$ cat src/rtl/img_pkg.sv
// Shared image-pipeline constants, stage and scheduler encodings, and the
// row-major pixel address helper for the 20x20 image register file.
package img_pkg;

  localparam int IMG_DIM       = 20;
  localparam int BIT_LENGTH    = 5;
  localparam int ADDR_W        = 9;
  localparam int K_SMALL       = 3;
  localparam int K_LARGE       = 5;
  localparam int K_MAX         = K_LARGE;
  localparam int DRAIN_TIMEOUT = 8;
  localparam int IDLE_W        = $clog2(DRAIN_TIMEOUT);

  typedef enum logic [2:0] {
    STG_IDLE    = 3'd0,
    STG_MED     = 3'd1,
    STG_GAU     = 3'd2,
    STG_SOBEL   = 3'd3,
    STG_NON_MAX = 3'd4,
    STG_HYSTER  = 3'd5
  } stage_e;

  typedef enum logic [2:0] {
    S_IDLE       = 3'd0,
    S_SET_OP     = 3'd1,
    S_ROW_START  = 3'd2,
    S_FEED       = 3'd3,
    S_DRAIN      = 3'd4,
    S_WRITE_BACK = 3'd5,
    S_DONE       = 3'd6
  } sched_state_e;

  function automatic logic [ADDR_W-1:0] pix_addr(input logic [BIT_LENGTH-1:0] row,
                                                 input logic [BIT_LENGTH-1:0] col);
    return ADDR_W'(row) * ADDR_W'(IMG_DIM) + ADDR_W'(col);
  endfunction

endpackage

$ cat src/rtl/scan_addr_gen.sv
// Band row / column counters and the registered read addresses of one kernel
// column; lanes at or beyond the active kernel size read address 0.
module scan_addr_gen
  import img_pkg::*;
#(
  parameter int K = K_MAX
) (
  input  logic                    clk,
  input  logic                    reset,
  input  logic                    clr_r,
  input  logic                    clr_c,
  input  logic                    inc_c,
  input  logic                    inc_r,
  input  logic                    k_five,
  output logic [BIT_LENGTH-1:0]   r,
  output logic [BIT_LENGTH-1:0]   c,
  output logic [K*ADDR_W-1:0]     rd_addr_bus
);

  logic [BIT_LENGTH-1:0] r_reg;
  logic [BIT_LENGTH-1:0] c_reg;

  always_ff @(posedge clk or posedge reset) begin
    if (reset) begin
      r_reg <= '0;
      c_reg <= '0;
    end else begin
      if (clr_r)
        r_reg <= '0;
      else if (inc_r)
        r_reg <= r_reg + 1'b1;
      if (clr_c)
        c_reg <= '0;
      else if (inc_c)
        c_reg <= c_reg + 1'b1;
    end
  end

  assign r = r_reg;
  assign c = c_reg;

  genvar gi;
  generate
    for (gi = 0; gi < K; gi++) begin : g_lane
      logic              lane_on;
      logic [ADDR_W-1:0] addr_reg;

      // Lanes 0..2 serve every kernel; the last two only the 5x5 one.
      assign lane_on = k_five || (gi < K_SMALL);

      always_ff @(posedge clk or posedge reset) begin
        if (reset)
          addr_reg <= '0;
        else if (inc_c && lane_on)
          addr_reg <= pix_addr(r_reg + BIT_LENGTH'(gi), c_reg);
        else
          addr_reg <= '0;
      end

      assign rd_addr_bus[gi*ADDR_W +: ADDR_W] = addr_reg;
    end
  endgenerate

endmodule

$ cat src/rtl/stage_scheduler.sv
// Sequences the five filter stages over the image register file: feeds kernel
// columns band by band, collects sub-module outputs, then commands write-back.
module stage_scheduler
  import img_pkg::*;
(
  input  logic                clk,
  input  logic                reset,
  input  logic                start,
  input  logic                mod_readable,
  output logic [2:0]          stage,
  output logic [ADDR_W-1:0]   rd_addr0,
  output logic [ADDR_W-1:0]   rd_addr1,
  output logic [ADDR_W-1:0]   rd_addr2,
  output logic [ADDR_W-1:0]   rd_addr3,
  output logic [ADDR_W-1:0]   rd_addr4,
  output logic                feed_valid,
  output logic                wr_en,
  output logic [ADDR_W-1:0]   wr_addr,
  output logic                wb_pulse,
  output logic                border_w,
  output logic                busy,
  output logic                done,
  output logic                err
);

  sched_state_e state_reg, state_next;
  stage_e       stage_reg, stage_next;

  logic [BIT_LENGTH-1:0] o_reg;
  logic [IDLE_W-1:0]     idle_reg;
  logic                  feed_valid_reg;
  logic                  wb_pulse_reg;
  logic                  busy_reg;
  logic                  done_reg;
  logic                  err_reg;
  logic                  border_w_reg;

  logic clr_r, clr_c, inc_c, inc_r, o_clr, err_set, err_clr;

  logic [BIT_LENGTH-1:0]  r, c;
  logic [K_MAX*ADDR_W-1:0] rd_addr_bus;
  logic [BIT_LENGTH-1:0]  k_size, half, band_len, last_row;
  logic                   scanning, band_full, timeout;

  // border_w doubles as the "kernel is 5x5" flag for the current stage.
  assign k_size   = border_w_reg ? BIT_LENGTH'(K_LARGE) : BIT_LENGTH'(K_SMALL);
  assign half     = k_size >> 1;
  assign band_len = BIT_LENGTH'(IMG_DIM + 1) - k_size;
  assign last_row = BIT_LENGTH'(IMG_DIM) - k_size;

  assign scanning  = (state_reg == S_FEED) || (state_reg == S_DRAIN);
  assign band_full = (o_reg == band_len);
  assign timeout   = (state_reg == S_DRAIN) && !mod_readable &&
                     (idle_reg == IDLE_W'(DRAIN_TIMEOUT - 1));

  assign wr_en   = scanning && mod_readable && (o_reg < band_len);
  assign wr_addr = wr_en ? pix_addr(r + half, o_reg + half) : '0;

  scan_addr_gen #(.K(K_MAX)) u_scan (
    .clk         (clk),
    .reset       (reset),
    .clr_r       (clr_r),
    .clr_c       (clr_c),
    .inc_c       (inc_c),
    .inc_r       (inc_r),
    .k_five      (border_w_reg),
    .r           (r),
    .c           (c),
    .rd_addr_bus (rd_addr_bus)
  );

  always_comb begin
    state_next = state_reg;
    stage_next = stage_reg;
    clr_r      = 1'b0;
    clr_c      = 1'b0;
    inc_c      = 1'b0;
    inc_r      = 1'b0;
    o_clr      = 1'b0;
    err_set    = 1'b0;
    err_clr    = 1'b0;
    case (state_reg)
      S_IDLE: begin
        if (start) begin
          state_next = S_SET_OP;
          err_clr    = 1'b1;
        end
      end
      S_SET_OP: begin
        stage_next = stage_e'(stage_reg + 3'd1);
        clr_r      = 1'b1;
        clr_c      = 1'b1;
        state_next = S_ROW_START;
      end
      S_ROW_START: begin
        clr_c      = 1'b1;
        o_clr      = 1'b1;
        state_next = S_FEED;
      end
      S_FEED: begin
        inc_c = 1'b1;
        if (c == BIT_LENGTH'(IMG_DIM - 1))
          state_next = S_DRAIN;
      end
      S_DRAIN: begin
        // A timeout closes the band exactly as a full band would.
        if (band_full || timeout) begin
          err_set = !band_full;
          if (r < last_row) begin
            inc_r      = 1'b1;
            state_next = S_ROW_START;
          end else if (stage_reg == STG_HYSTER) begin
            state_next = S_DONE;
          end else begin
            state_next = S_WRITE_BACK;
          end
        end
      end
      S_WRITE_BACK: state_next = S_SET_OP;
      S_DONE: begin
        stage_next = STG_IDLE;
        state_next = S_IDLE;
      end
      default: state_next = S_IDLE;
    endcase
  end

  always_ff @(posedge clk or posedge reset) begin
    if (reset) begin
      state_reg      <= S_IDLE;
      stage_reg      <= STG_IDLE;
      o_reg          <= '0;
      idle_reg       <= '0;
      feed_valid_reg <= 1'b0;
      wb_pulse_reg   <= 1'b0;
      busy_reg       <= 1'b0;
      done_reg       <= 1'b0;
      err_reg        <= 1'b0;
      border_w_reg   <= 1'b0;
    end else begin
      state_reg      <= state_next;
      stage_reg      <= stage_next;
      border_w_reg   <= (stage_next == STG_GAU);
      feed_valid_reg <= inc_c;
      wb_pulse_reg   <= (state_next == S_WRITE_BACK);
      done_reg       <= (state_next == S_DONE);
      busy_reg       <= (state_next != S_IDLE);

      if (o_clr)
        o_reg <= '0;
      else if (wr_en)
        o_reg <= o_reg + 1'b1;

      if ((state_reg != S_DRAIN) || mod_readable)
        idle_reg <= '0;
      else
        idle_reg <= idle_reg + 1'b1;

      if (err_clr)
        err_reg <= 1'b0;
      else if (err_set)
        err_reg <= 1'b1;
    end
  end

  assign stage      = stage_reg;
  assign feed_valid = feed_valid_reg;
  assign wb_pulse   = wb_pulse_reg;
  assign border_w   = border_w_reg;
  assign busy       = busy_reg;
  assign done       = done_reg;
  assign err        = err_reg;

  assign rd_addr0 = rd_addr_bus[0*ADDR_W +: ADDR_W];
  assign rd_addr1 = rd_addr_bus[1*ADDR_W +: ADDR_W];
  assign rd_addr2 = rd_addr_bus[2*ADDR_W +: ADDR_W];
  assign rd_addr3 = rd_addr_bus[3*ADDR_W +: ADDR_W];
  assign rd_addr4 = rd_addr_bus[4*ADDR_W +: ADDR_W];

endmodule

$ cat config.mk
export PLATFORM = asap7
export DESIGN_NAME = stage_scheduler
export DESIGN_NICKNAME = d
export VERILOG_FILES = /design/src/rtl/img_pkg.sv /design/src/rtl/scan_addr_gen.sv /design/src/rtl/stage_scheduler.sv
export SDC_FILE = /design/constraint.sdc
export NUM_CORES = 1
export LEC_CHECK = 0
export ABC_AREA = 0
export BUFFER_PORTS_ARGS = -buffer_cell BUFx3_ASAP7_75t_R
export CAP_MARGIN = 20
export CORE_MARGIN = 2.5
export CORE_UTILIZATION = 52
export CORNER = BC
export CTS_CLUSTER_DIAMETER = 30
export CTS_CLUSTER_SIZE = 10
export DETAILED_ROUTE_END_ITERATION = 10
export GPL_TIMING_DRIVEN = 0
export HOLD_SLACK_MARGIN = 5.0
export PLACE_DENSITY_LB_ADDON = 0.05
export SETUP_SLACK_MARGIN = 5.0
export SYNTH_ARGS = -nofsm -noshare
export SYNTH_HDL_FRONTEND = slang
export SYNTH_SLANG_ARGS = --single-unit
$ cat constraint.sdc
# times in ps, capacitances in fF
create_clock -name clk -period 430 [get_ports clk]
set_input_delay 43 -clock clk [delete_from_list [all_inputs] [get_ports clk]]
set_output_delay 43 -clock clk [all_outputs]
set_load 2 [all_outputs]
# Yosys cells after proc, flatten, opt, wreduce, memory -nomap -nowiden

Cells that the tools add are included.
Widths: inputs -> output; s select.

Multiply operators: 6
Equal/unequal tests: 14
Mux-type cells: 34
Reduce and logical (&&, ||, !) cells: 17
Add/sub/neg operators: 18
Order comparisons: 2

Operator list:

| cell                | number |
|---|---|
| $add 9x5->9         | 6 |
| $mux 9              | 6 |
| $mul 5x3->7 const B | 6 |
| $mux 5              | 6 |
| $eq 3x3->1 const B  | 7 |
| $mux 3              | 6 |
| $pmux 3 s6          | 1 |
| $add 5x1->5 const B | 3 |
| $mux 1              | 13 |
| $add 5x2->5         | 2 |
| $add 5x2->5 const B | 2 |
| $lt 5x5->1          | 2 |
| $sub 5x3->5 const A | 2 |
| $eq 3x2->1 const B  | 3 |
| $reduce_bool 2->1   | 4 |
| $add 3x1->3 const B | 2 |
| $pmux 3 s2          | 1 |
| $add 5x3->5 const B | 1 |
| $eq 5x5->1          | 1 |
| $eq 5x5->1 const B  | 1 |
| $logic_and 1x1->1   | 5 |
| $eq 3x1->1 const B  | 1 |
| $logic_not 3->1     | 1 |
| $logic_or 1x1->1    | 3 |
| 5 further kinds     | 6 |

Word-level logic and storage cells: 108
Bits in registers: 75

# Depth between registers and ports, before layout

Gate-level depths: netlist of run 1.

Depth after elaboration: 8
Mapped depth: 14
Gate-level depth less buffers: 11

# Hierarchy

From an unflattened synthesis of run 1, not the netlist that was laid out.

Cells, all modules: 593
Area total of the unflattened synthesis: 78.178 µm²

By module, submodules not included:

| module          | area an instance (µm²) | cells an instance | instances | seq. area each (µm²) |
|---|---|---|---|---|
| scan_addr_gen   | 51.117                 | 382               | 1         | 18.196 |
| stage_scheduler | 27.060                 | 211               | 1         | 7.582 |

# Worst setup path before layout of run 1

OpenSTA, ideal clock, no wires.

Path kind: reg-to-output
Start: reg u_scan.r_reg[0] (netlist: u_scan.r[0])
End: out wr_addr[8]
Stages on the path, launching flop included: 13
Data required time: 387.0 ps
Data arrival time: 304.4 ps
Slack: 82.6 ps
Buffers on the path: 4
Cells stage by stage: DFFASRHQNx1 -> BUFx4f -> BUFx2 -> BUFx2 -> BUFx2 -> AND3x1 -> AO21x1 -> XNOR2x2 -> FAx1 -> INVx1 -> OR5x1 -> OR5x1 -> OAI21x1

Word-level cells in the longest chain between the ends: 4

RTL lines:

| item                   | line                  | text |
|---|---|---|
| start, declared        | scan_addr_gen.sv:20   | `logic [BIT_LENGTH-1:0] r_reg;` |
| start signal, assigned | scan_addr_gen.sv:31   | `r_reg <= r_reg + 1'b1;` |
| $add 5x2->5            | stage_scheduler.sv:57 | `assign wr_addr = wr_en ? pix_addr(r + half, o_reg + half) : '0;` |
| $mul 5x3->7            | img_pkg.sv:35         | `return ADDR_W'(row) * ADDR_W'(IMG_DIM) + ADDR_W'(col);` |
| $add 9x5->9            | img_pkg.sv:35         |  |
| $mux 9                 | stage_scheduler.sv:57 |  |
| end, declared          | stage_scheduler.sv:18 | `output logic [ADDR_W-1:0] wr_addr,` |

Every way passes these cells.

# Worst setup path in the final report of run 1

Start: reg u_scan.r_reg[1] (netlist: u_scan.r[1])
End: out wr_addr[8]

Same word-level chain as after synthesis.

==> results.yml, run 1 <==
layout:
  layout-drive-gt1-share_pct: 37.23
  final_area_um2: 86.28
  nNetsFinal: 715
  syn_to_final_growth_pct: 18.01
  diodes: 0
  seqCellArea_um2: 25.78
  fill_cells: 751
  largest_reg_flops: 38
  multiInputGateArea_um2: 39.79
global_routing:
  m2_usage_pct: 13.35
  use_m3_pct: 13.71
  gr-usage-m4_pct: 2.588
  grt_pass1_wl_mm: 2.401
  top_usage_layer: "M3"
  grt_pass1_vias: 4752
  grt_use_total_pct: 6.477
  grt_overflow_total: 0
  grt_start_max_net_pins: 40
synthesis:
  ys_seq_area_share_pct: 35.25
  syn_avg_cell_area_um2: 0.1322
  synthFlopType: "DFFASRHQNx1"
  yosys-top-cells-count: "INVx1, DFFASRHQNx1, XNOR2x2, AND3x1"
  ys_types: 39
  synth_top_area_share_pct: 35.25
  syn_area_um2: 73.12
  ys_async_sr_fraction_pct: 100.0
  synth_area_leaders: "DFFASRHQNx1, XNOR2x2, INVx1"
  syn-instance-count: 553
  ys_ff_latch: 68
  synth_most_common_cell: "INVx1"
  synth_warnings: 1
  synth_top_area_cell: "DFFASRHQNx1"
setup_path:
  ff2ff_path_depth: 11
  crit_arrival_ps: 366
  critical_path_required_ps: 387
  max_stage_delay_ps: 45
  r2r_end: "u_scan.g_lane[2].addr_reg[6]"
  cp_cell_sequence: "BUFx3, BUFx2, BUFx3, XNOR2x2, AO21x1, XNOR2x2, FAx1, INVx1, OR5x1, OR5x1, OAI21x1, BUFx3"
  reg2reg_from: "u_scan.r[2]"
  cp-end-kind: "primary output"
  crit_fanout: 10
  reg2reg_slack_ps: 67
  cp_slowest_cell: "DFFASRHQNx1"
  crit_type: "flop to primary output"
  critPathMostFrequentCell: "BUFx3"
  start_kind: "flop"
die:
  coreArea_um2: 136.7
  start_util_pct: 53.50
  die_w_um: 16.86
  die_h_um: 16.86
  die_area_um2: 284.2
  rows: 43
  ios: 68
timing:
  fin_skew_ps: 3.108
  grt_setup_unrepaired: "no"
  worst_pin_slew_ps: 99.37
  setup_viol: 0
  finalCritPeriodShare_pct: 95.16
  fmaxAchievable_mhz: 2444
  period_minus_slack_ps: 409.2
  finalSetupTns_ps: 0
  hold_viol: 0
  relSlewSlack_pct: 68.95
  slew_violations: 0
clocking:
  clock_sinks: 68
  clockRootBuffer: "BUFx4"
  cts_buffers: 9
  clock_path_buffers: 2
  htree_levels: 3
  cts_resized: 1
  hold_buffers: 0
  cts_tree: "built"
  clkSlewWorstSetupHoldPaths_ps: 17
  post-cts-setup-buffer-count: 0
  clk_latency_ps: 47
detailed_routing:
  viasPerCell: 6.635
  drt_wl_total_mm: 1.508
  drc_errors: 0
  firstDrtPassIters: 4
  drtIter0Drc: 139
  drt.antenna.violating_nets: 0
  wl_per_cell_um: 1.916
  vias: 5222
pwr:
  p_leak_nw: 52.89
  power_w: 0.001340
  power.density_nw_per_um2: 15520
  irDropWorstVdd_uv: 5907
placement:
  gp_congestion: 0.5731
  place.port_buffers: 67
  dp_hpwl_mm: 1.191
  placed_area_um2: 84.75
hold_path:
  hold_path.class: "input port to async pin"
status:
  status: "completed"
job:
  drv_cap: 0
[placed cells by master (no fill, tap or decap), types with 2 or more instances in the layout]
cell type | synthesis | final
AO221x1 | 6 | 6
FAx1 | 14 | 14
OAI21x1 | 13 | 13
OR2x2 | 13 | 13
NAND3x1 | 3 | 3
OA21x2 | 14 | 14
DFFASRHQNx1 | 68 | 68
MAJx2 | 6 | 6
NOR3x1 | 3 | 3
BUFx2 | 34 | 31
AO32x1 | 8 | 8
INVx3 | 0 | 2
BUFx6f | 2 | 2
XNOR2x2 | 38 | 38
XOR2x2 | 14 | 14
NAND2x1 | 28 | 28
AO21x1 | 33 | 33
BUFx4 | 0 | 9
AND3x1 | 37 | 37
AND2x2 | 34 | 34
TIEHIx1 | 1 | 68
OR3x1 | 18 | 18
BUFx3 | 6 | 75
AOI22x1 | 3 | 3
OR5x1 | 3 | 3
XNOR2x1 | 2 | 2
OR4x1 | 10 | 10
AOI21x1 | 5 | 5
INVx1 | 81 | 80
OA211x2 | 10 | 10
INVx2 | 3 | 4
NOR2x1 | 28 | 28
AND4x1 | 6 | 6
BUFx4f | 2 | 2
[final cells by class]
cell class	count	share of cell area, %
Timing Repair Buffer	68	7.165
Inverter	84	4.326
Sequential cell	68	29.87
Buffer	43	4.258
Clock buffer	12	1.622
Multi-Input combinational cell	355	46.11
Tie cell	68	3.447
Tap cell	86	2.906
Clock inverter	3	0.2873
[routing by layer]
metal / part of all wire [%] / vias to the layer above / wire, µm
M3: 51 / 321 / 767
M5: 3.4 / 0 / 52
M7: 0 / - / 0
M2: 35 / 2876 / 533
M6: 0 / 0 / 0
M1: - / 1971 / -
M4: 10 / 54 / 154
[kinds of logic (layout without fill, tap and decap cells)]
group                      count (synthesis)  after routing  share of synthesized area [%]
buffers and inverters                    129            210                          10.27
xor gates and xnor gates                  54             54                          11.88
and+or+nand+nor                          186            186                          23.45
AOI/OAI and AO/OA                         95             95                          14.10
other                                      1             68                        0.05982
adders and majority gates                 20             20                          4.985
DFF                                       68             68                          35.25
[where the power goes]
group | switching [W] | internal [W]
clock network | 0.0000858 | 0.0000830
logic | 0.000411 | 0.000434
registers | 0.0000380 | 0.000287
total | 0.000535 | 0.000804
[metrics by stage]
| step | utilization, % | std cells | hold slack (ps) | setup WS [ps] |
|---|---|---|---|---|
| 2_1_floorplan | - | 620 | 38.17 | 82.59 |
| 3_3_place_gp | 61.77 | 773 | 39.56 | 45.97 |
| 3_5_place_dp | 62.01 | 774 | 40.55 | 43.43 |
| 4_1_cts | 63.17 | 788 | 10.34 | 11.36 |
| 5_1_grt | 63.13 | 787 | 9.229 | 5.608 |
| 6_report | 63.13 | 787 | 9.538 | 20.80 |
[how the worst max path moves through the flow]
stage | depth (start not counted) | startpoint | endpoint
global route | 12 | u_scan.r[1] | wr_addr[8]
finish | 12 | u_scan.r[1] | wr_addr[8]
CTS | 12 | u_scan.r[1] | wr_addr[8]
floorplan | 12 | u_scan.r[0] | wr_addr[8]
global placement | 13 | u_scan.r[0] | wr_addr[8]
detailed placement | 13 | u_scan.r[0] | wr_addr[8]
[critical path: cells and delay by family (launching register included)]
family | cells | cell delay [ps]
AOI/OAI and AO/OA | 2 | 21
xor gates and xnor gates | 2 | 52
adders and majority gates | 1 | 16
buffers and inverters | 5 | 104
DFF | 1 | 45
and+or+nand+nor | 2 | 77
Note: power is estimated with default switching activity, not from simulation.
==> inputs of run 2 (changes only) <==
--- a/config.mk
+++ b/config.mk
@@ -9,14 +9,14 @@
 export BUFFER_PORTS_ARGS = -buffer_cell BUFx3_ASAP7_75t_R
 export CAP_MARGIN = 20
 export CORE_MARGIN = 2.5
-export CORE_UTILIZATION = 52
+export CORE_UTILIZATION = 40
 export CORNER = BC
 export CTS_CLUSTER_DIAMETER = 30
 export CTS_CLUSTER_SIZE = 10
 export DETAILED_ROUTE_END_ITERATION = 10
 export GPL_TIMING_DRIVEN = 0
 export HOLD_SLACK_MARGIN = 5.0
-export PLACE_DENSITY_LB_ADDON = 0.05
+export PLACE_DENSITY_LB_ADDON = 0.3
 export SETUP_SLACK_MARGIN = 5.0
 export SYNTH_ARGS = -nofsm -noshare
 export SYNTH_HDL_FRONTEND = slang
==> run 2 against run 1 <==
  * Largest power group unchanged
  * Cell count up 1.5%
  * Die area increased by 21%
  * Sequential power about the same
  * Via count about the same
  * Wire length grew 2.9%
  * Worst setup slack improved by 12 ps
  * Sequential share of layout area down 0.18 points
  * Hold slack improved by 1.1 ps
==> results.yml, run 2 (same netlist as run 1, synthesis figures left out) <==
setup_path:
  crit_fanout: 19
  crit_arrival_ps: 355
  crit_type: "flop to primary output"
  cp_cell_sequence: "BUFx3, INVx1, BUFx3, AND3x1, AO32x1, FAx1, XNOR2x2, XNOR2x2, OR5x1, OAI21x1, BUFx3"
  cp-end-kind: "primary output"
  critical_path_required_ps: 387
  max_stage_delay_ps: 48
  critPathBufInv: 4
  cp_top_family: "buffers and inverters"
  start_kind: "flop"
  critPathMostFrequentCell: "BUFx3"
  cp_slowest_cell: "DFFASRHQNx1"
timing:
  finalSetupTns_ps: 0
  fin_skew_ps: 3.115
  hold_viol: 0
  setup_viol: 0
  worst_pin_slew_ps: 96.88
  hold_ws_ps: 10.68
  relSlewSlack_pct: 69.73
  slew_violations: 0
  grt_setup_unrepaired: "no"
  finalCritPeriodShare_pct: 92.47
  fmaxAchievable_mhz: 2515
  period_minus_slack_ps: 397.6
job:
  drv_cap: 0
placement:
  dp_hpwl_mm: 1.225
  placed_area_um2: 85.10
  place.port_buffers: 67
  gp_congestion: 0.5645
clocking:
  post-cts-setup-buffer-count: 0
  clkSlewWorstSetupHoldPaths_ps: 17
  cts_buffers: 9
  clk_latency_ps: 48
  clock_sinks: 68
  clock_path_buffers: 2
  cts_tree: "built"
  htree_levels: 3
  clockRootBuffer: "BUFx4"
status:
  status: "completed"
detailed_routing:
  firstDrtPassIters: 4
  m2Wirelength_um: 566
  wl_per_cell_um: 1.941
  drc_errors: 0
  vias: 5221
  drt.antenna.violating_nets: 0
  viasPerCell: 6.534
  route.m4.wl_um: 172
  drt_wl_total_mm: 1.551
  m3_length_um: 776
  drtIter0Drc: 139
layout:
  nNetsFinal: 714
  final_area_um2: 86.79
  layout-drive-gt1-share_pct: 37.23
  syn_to_final_growth_pct: 18.70
  layout_common_cells: "INVx1, BUFx3, DFFASRHQNx1, TIEHIx1, XNOR2x2"
  largest_reg_flops: 38
  diodes: 0
  final_common_cell: "INVx1"
pwr:
  power_w: 0.001360
  combPwrFrac_pct: 62.3
  power.density_nw_per_um2: 15670
  power.share.sequential_pct: 23.9
  sw_frac_of_total_pct: 39.58
  irDropWorstVdd_uv: 3785
  p_int_w: 0.0008215
  p_clk_share_pct: 13.8
  switchingPower_w: 0.0005383
  p_leak_nw: 53.01
die:
  rows: 49
  ios: 68
  coreArea_um2: 177.9
  die_h_um: 18.52
  die_w_um: 18.52
  start_util_pct: 41.10
  die_area_um2: 343.0
global_routing:
  grt_overflow_total: 0
  grt_pass1_wl_mm: 2.466
  grt_start_max_net_pins: 42
  grt_use_total_pct: 5.549
  grt_pass1_vias: 4810
hold_path:
  hold_path.class: "input port to flop"
run 2: changes by cell type in the layout (fill, tap and decap cells not counted), sizes merged:
cell and delta:
BUF +1, INV -1
run 2: timing repair:
action,in CTS,in global routing
resized for setup,1,1
setup endpoints to repair,3,3
hold buffers,0,0
pin swaps,0,1
gates cloned,0,0
run 2: area by class of cell:
cell class                      instances  area, µm²
Buffer                                 42      3.601
Fill cell                             949      91.10
Clock inverter                          2     0.1750
Sequential cell                        68      25.78
Timing Repair Buffer                   68      6.182
Clock buffer                           14      1.706
Multi-Input combinational cell        355      39.79
Tap cell                               98      2.858
Inverter                               84      3.732
Tie cell                               68      2.974
run 2: final timing paths:
check	startpoint	endpoint	slack [ps]	cells after the start
worst min register to register	err	err	40	1
worst max-delay path	u_scan.r[1]	wr_addr[8]	32	11
worst min-delay path	mod_readable	err	11	3
worst max register to register	u_scan.r[2]	u_scan.g_lane[2].addr_reg[6]	68	11
min in group asynchronous	reset	u_scan.g_lane[4].addr_reg[3]	11	2
max in group asynchronous	reset	stage[2]	352	3
run 2: tightest hold or removal path, delay by kind of cell:
kind            cells  cell delay (ps)
simple gates        1               12
buf+inv             1               10
compound gates      1                7
run 2: per-layer routing:
metal	share of wire, %	vias to the layer above	GRT usage [%]
M7	0	-	0
M6	0	0	0
M5	2.3	0	1.318
M4	11	54	2.397
M3	50	304	11.32
M2	36	2891	11.90
M1	-	1972	-
run 2: per-stage QoR:
| step | setup slack [ps] | util [%] | std cells |
|---|---|---|---|
| final | 32.40 | 48.79 | 799 |
| after global routing | 17.90 | 48.79 | 799 |
| after CTS | 6.350 | 48.86 | 801 |
| after detailed placement | 39.89 | 47.84 | 786 |
| after global placement | 41.74 | 47.65 | 785 |
| after floorplan | 82.59 | - | 620 |
run 2: power by group through the flow:
| stage | logic [W] | registers (W) | clock network (W) |
|---|---|---|---|
| after floorplan | 0.000668 | 0.000327 | 0 |
| after global placement | 0.000849 | 0.000330 | 0 |
| after detailed placement | 0.000855 | 0.000331 | 0 |
| after CTS | 0.000858 | 0.000325 | 0.000191 |
| after global routing | 0.000891 | 0.000329 | 0.000199 |
| final | 0.000847 | 0.000324 | 0.000188 |
==> inputs of run 3 (changes only) <==
--- a/config.mk
+++ b/config.mk
@@ -9,7 +9,7 @@
 export BUFFER_PORTS_ARGS = -buffer_cell BUFx3_ASAP7_75t_R
 export CAP_MARGIN = 20
 export CORE_MARGIN = 2.5
-export CORE_UTILIZATION = 40
+export CORE_UTILIZATION = 59
 export CORNER = BC
 export CTS_CLUSTER_DIAMETER = 30
 export CTS_CLUSTER_SIZE = 10
==> run 3 against run 2 <==
  * Worst setup slack got worse by 17 ps
  * Hold slack improved by 1.2 ps
  * Flip-flop and latch count unchanged
  * Largest cell class unchanged
  * Combinational power about the same
  * Global-route usage increased by 1.4 points
  * Clock skew decreased by 0.10 ps
  * Total power increased by 0.23%
  * Clock power about the same
  * Register-to-register slack improved by 2 ps
==> results.yml, run 3 (same netlist as run 1, synthesis figures left out) <==
status:
  status: "completed"
clocking:
  cts_buffers: 9
  clockRootBuffer: "BUFx4"
  htree_levels: 3
  post-cts-setup-buffer-count: 0
  clock_sinks: 68
  clock_path_buffers: 2
  clkSlewWorstSetupHoldPaths_ps: 18
  cts_tree: "built"
  hold_buffers: 0
  clk_latency_ps: 47
setup_path:
  critPathMostFrequentCell: "BUFx3"
  reg2reg_from: "u_scan.r[2]"
  cp-end-kind: "primary output"
  cp_top_family: "buffers and inverters"
  start_kind: "flop"
  critical_path_required_ps: 387
  cp_slowest_cell: "DFFASRHQNx1"
  crit_arrival_ps: 372
  crit_type: "flop to primary output"
  critPathBufInv: 5
  max_stage_delay_ps: 46
  crit_fanout: 10
  ff2ff_path_depth: 11
  cp_cell_sequence: "BUFx3, BUFx2, BUFx3, XNOR2x2, AO21x1, XNOR2x2, FAx1, INVx1, OR5x1, OR5x1, OAI21x1, BUFx3"
  reg2reg_slack_ps: 69
  r2r_end: "u_scan.g_lane[2].addr_reg[6]"
detailed_routing:
  drc_errors: 0
  vias: 5313
  wl_per_cell_um: 1.918
  m2Wirelength_um: 476
  drt.antenna.violating_nets: 0
  viasPerCell: 6.803
  drt_wl_total_mm: 1.498
  firstDrtPassIters: 4
  drtIter0Drc: 174
  route.m4.wl_um: 174
  m3_length_um: 801
global_routing:
  grt_use_total_pct: 6.997
  grt_overflow_total: 0
  grt_pass1_vias: 4938
  grt_pass1_wl_mm: 2.431
  grt_start_max_net_pins: 37
pwr:
  power.share.sequential_pct: 23.8
  p_leak_nw: 53.15
  switchingPower_w: 0.0005389
  irDropWorstVdd_uv: 10460
  power.density_nw_per_um2: 15790
  p_clk_share_pct: 13.9
  sw_frac_of_total_pct: 39.54
  combPwrFrac_pct: 62.3
  p_int_w: 0.0008240
die:
  rows: 40
  start_util_pct: 61.16
  coreArea_um2: 119.6
  ios: 68
  die_w_um: 16.13
  die_area_um2: 260.2
  die_h_um: 16.13
layout:
  layout_common_cells: "INVx1, BUFx3, DFFASRHQNx1, TIEHIx1, XNOR2x2"
  largest_reg_flops: 38
  final_util_pct: 72.21
  final_common_cell: "INVx1"
  fill_cells: 651
  diodes: 0
  syn_to_final_growth_pct: 18.07
  final_area_um2: 86.33
  final-instance-count-excl-fill: 781
  layout-drive-gt1-share_pct: 37.23
  nNetsFinal: 715
timing:
  fin_skew_ps: 3.013
  fmaxAchievable_mhz: 2411
  slew_violations: 0
  grt_setup_unrepaired: "no"
  period_minus_slack_ps: 414.7
  finalSetupTns_ps: 0
  relSlewSlack_pct: 66.48
  worst_pin_slew_ps: 107.2
  hold_viol: 0
  finalCritPeriodShare_pct: 96.44
  setup_viol: 0
placement:
  dp_hpwl_mm: 1.193
  gp_congestion: 0.5936
  placed_area_um2: 84.58
  dp.cells: 768
  place.port_buffers: 67
hold_path:
  hold_path.startpoint: "mod_readable"
  hold_path.class: "input port to flop"
  holdPathEnd: "err"
  hold_depth: 3
job:
  drv_cap: 0
-- run 3: cell count changes in the layout (fill, tap and decap cells not counted) --
cell    change
BUFx12      +1
BUFx8       -1
-- run 3: power by group through the flow --
stage          Combinational (W)  Clock (W)  Sequential [W]
2_1_floorplan           0.000668          0        0.000327
3_3_place_gp            0.000843          0        0.000330
3_5_place_dp            0.000854          0        0.000331
4_1_cts                 0.000856   0.000190        0.000325
5_1_grt                 0.000889   0.000199        0.000329
6_report                0.000849   0.000189        0.000325
-- run 3: area by class of cell --
class	count	area, µm²	share of cell area, %
plain buffers	43	3.674	4.256
clock buffers	13	1.691	1.959
clock inverters	2	0.1750	0.2027
inverters	84	3.732	4.324
multi-input cells	355	39.79	46.09
flip-flops and latches	68	25.78	29.86
well taps	80	2.333	2.702
tie cells	68	2.974	3.445
repair buffers	68	6.182	7.161
-- run 3: stage by stage --
stage | worst slack [ps] | total power [W] | hold WS, ps
after detailed placement | 43.52 | 0.001185 | 39.96
after global placement | 45.39 | 0.001173 | 39.51
after CTS | 10.35 | 0.001372 | 10.66
final | 15.32 | 0.001363 | 11.84
after global routing | 5.302 | 0.001418 | 10.08
after floorplan | 82.59 | 0.0009945 | 38.17
-- run 3: worst max-delay path by stage --
stage,cells past startpoint,endpoint,slack (ps),from
after detailed placement,13,wr_addr[8],44,u_scan.r[0]
after floorplan,12,wr_addr[8],83,u_scan.r[0]
after CTS,12,wr_addr[8],10,u_scan.r[1]
after global routing,12,wr_addr[8],5,u_scan.r[1]
after global placement,13,wr_addr[8],45,u_scan.r[0]
final,12,wr_addr[8],15,u_scan.r[1]
-- run 3: worst register-to-register path: stages (launching register included) --
cell and delay [ps]:
DFFASRHQNx1 50, BUFx3 24, BUFx2 29, BUFx2 31, XOR2x2 41, XNOR2x2 30
FAx1 25, INVx1 25, FAx1 26, XOR2x2 31, XNOR2x2 20, AND2x2 14
-- run 3: metal layers --
metal	global-route usage, %	share of wire, %	up-vias
M1	-	-	1972
M2	14.37	32	2910
M3	15.20	53	361
M4	2.726	12	70
M5	1.470	3.0	0
M6	0	0	0
M7	0	0	-
-- run 3: timing repair --
item | 4_1_cts | 5_1_grt
setup endpoints to repair | 3 | 1
gates resized for setup | 1 | 1
endpoints found under the hold margin | 0 | 0
